`config.mk`:
```
export PLATFORM = asap7
export DESIGN_NAME = rr_ring_arbiter
export DESIGN_NICKNAME = d
export VERILOG_FILES = /design/src/rtl/arb_pkg.sv /design/src/rtl/rr_priority_pick.sv /design/src/rtl/rr_ring_arbiter.sv
export SDC_FILE = /design/constraint.sdc
export NUM_CORES = 1
export LEC_CHECK = 0
export BUFFER_PORTS_ARGS = -buffer_cell BUFx4_ASAP7_75t_R
export CORE_UTILIZATION = 55
export CORNER = BC
export CTS_CLUSTER_SIZE = 20
export DETAILED_ROUTE_END_ITERATION = 8
export GPL_TIMING_DRIVEN = 0
export PLACE_DENSITY = 0.78
export SETUP_SLACK_MARGIN = 2.0
export SLEW_MARGIN = 5
export SYNTH_ARGS = -nofsm -noshare
export SYNTH_HDL_FRONTEND = slang
export SYNTH_SLANG_ARGS = --single-unit
```
`constraint.sdc`:
```
# times in ps, capacitances in fF
create_clock -name clk -period 258 [get_ports clk]
set_clock_uncertainty 10 [all_clocks]
set_input_delay 38.7 -clock clk [delete_from_list [all_inputs] [get_ports clk]]
set_output_delay 38.7 -clock clk [all_outputs]
set_load 1 [all_outputs]
```
`src/rtl/arb_pkg.sv`:
```
// Shared types and default sizing for the round-robin ring arbiter.
package arb_pkg;

   typedef enum logic {
      IDLE  = 1'b0,
      GRANT = 1'b1
   } state_t;

   localparam int ARB_N        = 4;
   localparam int ARB_MAX_HOLD = 16;

endpackage

```
`src/rtl/rr_priority_pick.sv`:
```
// Combinational circular priority pick: first set bit of req at or above the ptr position,
// wrapping past bit N-1, returned one-hot plus its binary index.
module rr_priority_pick #(
   parameter int N = 4
) (
   input  logic [N-1:0]         req,
   input  logic [N-1:0]         ptr,
   output logic [N-1:0]         pick,
   output logic [$clog2(N)-1:0] pick_id
);
   localparam int IDW = $clog2(N);
   localparam int W2  = 2 * N;

   logic [W2-1:0] dbl;
   logic [W2-1:0] lowest;

   // Low half keeps only requests at/above ptr; high half is the unmasked wrap-around copy.
   assign dbl    = {req, req & ~(ptr - N'(1))};
   assign lowest = dbl & (~dbl + W2'(1));
   assign pick   = lowest[N-1:0] | lowest[W2-1:N];

   always_comb begin
      pick_id = '0;
      for (int i = 0; i < N; i++) begin
         if (pick[i]) pick_id = IDW'(i);
      end
   end

endmodule

```
`src/rtl/rr_ring_arbiter.sv`:
```
// Round-robin arbiter with a rotating one-hot priority ring, registered one-hot grant,
// bounded ownership (MAX_HOLD cycles) and a mandatory idle cycle between owners.
module rr_ring_arbiter
   import arb_pkg::*;
#(
   parameter int N        = ARB_N,
   parameter int MAX_HOLD = ARB_MAX_HOLD
) (
   input  logic                 clk,
   input  logic                 reset,
   input  logic [N-1:0]         req,
   output logic [N-1:0]         gnt,
   output logic [$clog2(N)-1:0] gnt_id,
   output logic                 busy,
   output logic [N-1:0]         ptr
);
   localparam int IDW = $clog2(N);
   localparam int CW  = $clog2(MAX_HOLD + 1);

   state_t         state, state_nx;
   logic [CW-1:0]  cnt, cnt_nx;
   logic [N-1:0]   gnt_nx, ptr_nx, pick;
   logic [IDW-1:0] gnt_id_nx, pick_id;
   logic           busy_nx;

   rr_priority_pick #(.N(N)) u_pick (
      .req     (req),
      .ptr     (ptr),
      .pick    (pick),
      .pick_id (pick_id)
   );

   always_comb begin
      state_nx  = state;
      cnt_nx    = cnt;
      gnt_nx    = gnt;
      gnt_id_nx = gnt_id;
      busy_nx   = busy;
      ptr_nx    = ptr;
      case (state)
         IDLE: begin
            if (|req) begin
               gnt_nx    = pick;
               gnt_id_nx = pick_id;
               busy_nx   = 1'b1;
               cnt_nx    = '0;
               state_nx  = GRANT;
            end
         end
         GRANT: begin
            // A drop and a hold-limit hit on the same edge fold into one release.
            if (!req[gnt_id] || cnt == CW'(MAX_HOLD - 1)) begin
               gnt_nx    = '0;
               gnt_id_nx = '0;
               busy_nx   = 1'b0;
               ptr_nx    = {gnt[N-2:0], gnt[N-1]};
               state_nx  = IDLE;
            end else if (cnt != CW'(MAX_HOLD)) begin
               cnt_nx = cnt + CW'(1);
            end
         end
         default: state_nx = IDLE;
      endcase
   end

   always_ff @(posedge clk or posedge reset) begin
      if (reset) begin
         state  <= IDLE;
         cnt    <= '0;
         gnt    <= '0;
         gnt_id <= '0;
         busy   <= 1'b0;
         ptr    <= N'(1);
      end else begin
         state  <= state_nx;
         cnt    <= cnt_nx;
         gnt    <= gnt_nx;
         gnt_id <= gnt_id_nx;
         busy   <= busy_nx;
         ptr    <= ptr_nx;
      end
   end

endmodule

```
==> impl_metrics.csv, run 1 <==
group,metric,value,unit
hold_path,hp-class,"in2reg",
sta,rsz0062_at_grt,"no",
setup_path,reg2reg_depth,5,
setup_path,rr_startpoint,"ptr[0]",
pwr,p_total,0.674,mW
finish,fill_cells,141,
detailed_routing,vias_per_cell,6.10,
setup_path,slowest_delay,59,ps
setup_path,crit_buf_inv,0,
clock_tree,cts-htree-levels,1,
global_routing,grt_pass1_wl,469,µm
clock_tree,max-clock-path-buffers,2,
finish,drive_gt1_share,30.9,%
sta,setup_violations,0,
setup_path,crit_path_start_kind,"flip-flop",
setup_path,cp_max_fo,6,
setup_path,arrival,213,ps
die,initial_utilization,57.8,%
logic_synthesis,ys_seq_area_share,41.1,%
clock_tree,cts.sinks,17,
logic_synthesis,synth.area.top_cells,"DFFASRHQNx1 41%, NAND2x1 6.7%, OAI21x1 5.9%",
sta,maxSlewHeadroom,66.5,%
setup_path,crit_family,"simple AND/OR/NAND/NOR gates",
clock_tree,clk_latency,33,ps
global_routing,grt_pass1_vias,1040,
setup_path,cp.depth,5,
detailed_routing,routed_wl,285,µm
sta,finalCriticalPeriod,203,ps
logic_synthesis,netlist.top_cell.by_area,"DFFASRHQNx1",
finish,layout.cells.non_filler,190,
die,die_w,7.34,µm
setup_path,crit_end,"gnt_id[0]",
detailed_routing,wl_m4,31,µm
die,core,27.1,µm²
detailed_routing,drc,0,
detailed_routing,wl_per_cell,1.50,µm
die,rows,19,
clock_tree,cts_hold_buf,0,
finish,final_core_util,71.8,%
setup_path,startpoint,"ptr[0]",
setup_path,worstPathCellList,"AND2x2 > XNOR2x2 > AO21x1 > OR4x1 > NAND3x1",
logic_synthesis,synthFlopType,"DFFASRHQNx1",
setup_path,r2r-end,"gnt_id[0]",
logic_synthesis,ys_seq_elements,17,
die,die_height,7.34,µm
clock_tree,clk_pin_slew,24,ps
pwr,peakVddDrop,0.0159,V
status,status,"complete, no violations",
setup_path,critPathKind,"reg2reg",
place,dp_hpwl,224,µm
pwr,power_density,34600,nW/µm²
global_routing,track_usage,6.96,%
detailed_routing,drtIter0Drc,42,
clock_tree,post_cts_resized,0,
clock_tree,cts-root-buf,"BUFx2",
die,die_area,53.9,µm²
place,gp_congestion,0.503,
logic_synthesis,synthMostInstantiatedCell,"INVx1",
finish,nets,159,
clock_tree,cts_setup_buffers,0,
sta,period_share,78.7,%
global_routing,overflow,0,
detailed_routing,wl_m2,106,µm
place,dp.cells,186,
sta,slew_violations,0,
die,io_pins,17,
setup_path,required,268,ps
finish,syn2layout_area_growth,24.2,%
detailed_routing,dr.pass1.iters,2,
setup_path,crit_slowest_cell,"DFFASRHQNx1",
sta,tightest_slew,107,ps
logic_synthesis,yosysTopAreaCellShare,41.1,%
detailed_routing,vias,1159,
detailed_routing,m3WireLength,141,µm
setup_path,cp-end-kind,"flip-flop",
global_routing,grt_max_degree,18,
clock_tree,cts_buffers,3,
logic_synthesis,ys_types,33,
setup_path,reg2reg_setup_slack,55,ps
run,drv_cap,0,
logic_synthesis,netlist_top_cells_count,"21 x INVx1, 17 x DFFASRHQNx1, 12 x NAND2x1",
sta,max_freq,4.93,GHz
sta,finalHoldViolCount,0,
logic_synthesis,avgSynthCellArea,0.134,µm²
clock_tree,cts_tree,"done",
logic_synthesis,async_reset_ff_share,100,%
sta,setup_tns,0,ps
logic_synthesis,ys_warn_count,1,
place,io_buffer_count,15,
finish,n_antenna_cell,0,
logic_synthesis,synth_area,15.7,µm²
logic_synthesis,synth_cells,117,
pwr,p_leak,9.44,nW
detailed_routing,ant_nets,0,
-- registers in the layout, indices dropped and copies added (netlist names) --
register and cells:
gnt 4, ptr 4, state 1, cnt 5, busy 1, gnt_id 2
-- power breakdown --
group / switching (mW) / leakage (nW) / internal, mW
logic: 0.197 / 7.18 / 0.205
clock network: 0.0329 / 0.359 / 0.0419
registers: 0.0406 / 1.90 / 0.156
-- logic make-up after synthesis --
| kind of cell | Yosys count | synth area share, % |
|---|---|---|
| simple gates | 36 | 22.4 |
| compound gates | 34 | 24.7 |
| buf+inv | 27 | 9.48 |
| flops | 17 | 41.1 |
| xor+xnor | 2 | 2.04 |
| other cells | 1 | 0.279 |
-- worst min-delay path by stage --
stage | startpoint | end | slack (ps) | cells after the start
after floorplan | busy | busy | 27 | 1
after global placement | busy | busy | 28 | 1
after detailed placement | busy | busy | 30 | 1
after CTS | req[0] | gnt[0] | 18 | 2
after global routing | req[0] | gnt[0] | 18 | 2
final | req[0] | gnt[0] | 19 | 2
-- worst reg2reg max path: stages (launching register included) --
cell	delay (ps)
DFFASRHQNx1	59
AND2x2	20
XNOR2x2	29
AO21x1	21
OR4x1	36
NAND3x1	16
-- routing by layer --
layer  part of all wire [%]  up-vias  global-route usage [%]
M4                       11        8                    2.17
M3                       49       79                    14.3
M6                        0        0                       0
M1                        -      444                       -
M5                      2.1        0                    1.56
M2                       37      628                    15.9
M7                        0        -                       0
-- through the flow --
step / hold WS [ps] / setup WS [ps] / area, µm²
after floorplan: 27.2 / 67.9 / 16.4
after global placement: 28.2 / 58.6 / 19.0
after detailed placement: 29.6 / 58.7 / 19.0
after CTS: 18.4 / 56.7 / 19.5
after global routing: 18.1 / 51.4 / 19.5
final: 18.5 / 55.0 / 19.5
-- cell type report --
type / instances / area [µm²] / area share (%)
Buffer: 5 / 0.496 / 2.54
Inverter: 22 / 0.991 / 5.09
Multi-Input combinational cell: 72 / 7.71 / 39.6
Timing Repair Buffer: 15 / 1.53 / 7.86
Tie cell: 17 / 0.744 / 3.82
Tap cell: 38 / 1.11 / 5.69
Sequential cell: 17 / 6.44 / 33.1
Clock buffer: 4 / 0.452 / 2.32
-- cell usage in the layout, fill, tap and decap left out, types with 2 or more instances in the layout --
cell and instances:
AND2x2 2, AND3x1 3, AO21x1 8, AOI21x1 2
BUFx2 3, BUFx3 4, BUFx4 15, DFFASRHQNx1 17
INVx1 21, NAND2x1 12, NOR2x1 4, OA211x2 3
OA21x2 6, OAI21x1 8, OR2x2 2, OR2x4 2
OR3x1 3, OR4x1 2, TIEHIx1 17, XNOR2x2 2
Power figures use the tool's default switching activity.
==> run 2: changes to the inputs <==
Settings changed: ABC_AREA from default to 1, PLACE_DENSITY 0.78 to 0.77.
Clock period 258 ps to 200 ps, I/O delays scaled along.
==> run 2 against run 1 <==
Compared with the run above:
- sequential share of layout area decreased by 5.0 points
- utilization decreased by 2.4 points
- critical endpoint is now ptr[3]
- largest power group unchanged
- total power increased by 14%
- first-iteration DRC count decreased by 52%
- cell area increased by 18%
- hold slack got worse by 3.7 ps
- routed wire length increased by 10%
- combinational power increased by 26%
- non-clock buffer count increased by 1
- sequential power about the same
- setup slack got worse by 47 ps
==> impl_metrics.csv, run 2 <==
group,metric,value,unit
detailed_routing,vias,1286,
status,status,"complete, no violations",
clock_tree,cts.sinks,17,
detailed_routing,routed_wl,314,µm
sta,setup_tns,0,ps
logic_synthesis,avgSynthCellArea,0.129,µm²
clock_tree,cts-htree-levels,1,
logic_synthesis,synthMostInstantiatedCell,"INVx1",
sta,slew_violations,0,
setup_path,arrival,202,ps
sta,finalHoldViolCount,0,
setup_path,cp-end-kind,"flip-flop",
clock_tree,clk_pin_slew,22,ps
global_routing,overflow,0,
sta,hold_slack,14.8,ps
detailed_routing,drc,0,
die,die_w,7.87,µm
detailed_routing,wl_m2,129,µm
sta,setup_slack,7.63,ps
hold_path,hp-class,"in2async",
global_routing,grt_max_degree,18,
place,dp_hpwl,266,µm
die,die_area,61.9,µm²
logic_synthesis,netlist_top_cells_count,"22 x INVx1, 19 x NOR2x1, 18 x NAND2x1",
logic_synthesis,synth_cells,147,
finish,nets,191,
place,preCtsSetupSlack,4.13,ps
finish,drive_gt1_share,25.5,%
setup_path,reg2reg_setup_slack,8,ps
clock_tree,cts_buffers,3,
detailed_routing,wl_m4,18,µm
setup_path,crit_family,"simple AND/OR/NAND/NOR gates",
logic_synthesis,ys_warn_count,1,
sta,max_freq,5.20,GHz
die,io_pins,17,
clock_tree,cts_tree,"done",
place,gp_congestion,0.506,
sta,tightest_slew,108,ps
detailed_routing,vias_per_cell,5.69,
detailed_routing,dr.pass1.iters,2,
logic_synthesis,netlist.top_cell.by_area,"DFFASRHQNx1",
detailed_routing,drtIter0Drc,20,
finish,n_antenna_cell,0,
global_routing,track_usage,6.76,%
die,initial_utilization,57.3,%
finish,syn2layout_area_growth,21.1,%
sta,rsz0062_at_grt,"no",
logic_synthesis,synth.area.top_cells,"DFFASRHQNx1 34%, NOR2x1 8.8%, NAND2x1 8.3%",
clock_tree,cts-root-buf,"BUFx2",
setup_path,cpMostUsedCell,"NOR2x1",
place,io_buffer_count,16,
logic_synthesis,synthFlopType,"DFFASRHQNx1",
logic_synthesis,synth_area,18.9,µm²
clock_tree,max-clock-path-buffers,2,
setup_path,crit_slowest_cell,"DFFASRHQNx1",
sta,setup_violations,0,
setup_path,cp_max_fo,10,
setup_path,critPathKind,"reg2reg",
clock_tree,cts_hold_buf,0,
sta,finalCriticalPeriod,192,ps
finish,layout_common_cells,"22 x INVx1, 19 x NOR2x1, 18 x NAND2x1, 17 x DFFASRHQNx1, 17 x TIEHIx1",
setup_path,slowest_delay,59,ps
logic_synthesis,async_reset_ff_share,100,%
detailed_routing,wl_per_cell,1.39,µm
finish,final_common_cell,"INVx1",
die,die_height,7.87,µm
global_routing,grt_pass1_vias,1239,
setup_path,crit_buf_inv,1,
logic_synthesis,ys_types,25,
finish,regMostFlops,"cnt",
finish,largest_registers,"cnt (5), gnt (4), ptr (4)",
finish,largest_reg_flops,5,
logic_synthesis,ys_seq_elements,17,
global_routing,grt_pass1_wl,527,µm
pwr,p_leak,11.9,nW
detailed_routing,m3WireLength,160,µm
pwr,peakVddDrop,0.0149,V
place,dp.cells,221,
die,core,33.1,µm²
setup_path,required,209,ps
die,rows,21,
setup_path,worstPathCellList,"NOR2x1 > AND4x1 > OAI21x1 > BUFx4f > NOR2x1 > AO21x1",
finish,layout.cells.non_filler,226,
pwr,p_total,0.770,mW
finish,fill_cells,184,
clock_tree,clk_latency,32,ps
logic_synthesis,yosysTopAreaCellShare,34.0,%
detailed_routing,ant_nets,0,
sta,period_share,96.2,%
logic_synthesis,ys_seq_area_share,34.0,%
run,drv_cap,0,
setup_path,crit_path_start_kind,"flip-flop",
sta,maxSlewHeadroom,66.2,%
pwr,power_density,33600,nW/µm²
==> run 2: cell count changes in the layout (fill, tap and decap cells not counted), moves of 3 or more <==
cell     change
XOR2x2       +3
BUFx3        -3
OA21x2       -3
NAND3x1      +8
INVx2        +4
OAI21x1      +5
OR3x1        -3
NAND2x1      +6
AOI21x1      +7
NOR2x1      +15
NAND2x2      +4
OA211x2      -3
==> run 2: cell families after synthesis <==
| logic type | after synthesis | share of synthesized area (%) |
|---|---|---|
| flip-flops | 17 | 34.0 |
| AND/OR/NAND/NOR | 61 | 34.3 |
| buffers and inverters | 31 | 9.16 |
| AO/OA/AOI/OAI | 34 | 19.8 |
| other | 1 | 0.231 |
| XOR/XNOR | 3 | 2.54 |
==> run 2: path summary, 6_finish.rpt <==
check / startpoint / end / depth (start not counted)
setup / recovery: cnt[1] / ptr[3] / 6
hold / removal: reset / gnt[1] / 2
setup reg to reg: cnt[1] / ptr[3] / 6
hold reg to reg: gnt[2] / gnt[2] / 1
max in group asynchronous: reset / ptr[0] / 2
min in group clk: req[3] / gnt[2] / 4
==> run 2: per-layer routing <==
layer	up-vias	part of all wire, %	GRT usage (%)
M1	514	-	-
M2	714	41	15.7
M3	50	51	14.3
M4	8	5.7	1.94
M5	0	1.6	0.937
M6	0	0	0
M7	-	0	0
==> run 2: final cells by class <==
type	count	area, µm²	share of cell area [%]
Timing Repair Buffer	17	1.78	7.76
Inverter	27	1.31	5.72
Multi-Input combinational cell	98	10.7	46.7
Clock buffer	4	0.292	1.27
Sequential cell	17	6.44	28.1
Buffer	4	0.423	1.84
Tie cell	17	0.744	3.24
Tap cell	42	1.22	5.34
==> run 2: stage by stage <==
step	instance area [µm²]	util, %
floorplan	19.6	-
global placement	22.5	68.0
detailed placement	22.5	68.0
CTS	22.9	69.4
global route	22.9	69.4
finish	22.9	69.4
==> run 2: report_power, final <==
group / internal, mW / switching [mW] / total (mW)
Combinational: 0.209 / 0.296 / 0.506
Sequential: 0.162 / 0.0366 / 0.198
Clock: 0.0268 / 0.0395 / 0.0662
==> run 2: repair_timing <==
action / CTS / global route
setup buffers: 1 / 0
resized for setup: 0 / 0
setup endpoints to repair: 2 / 0
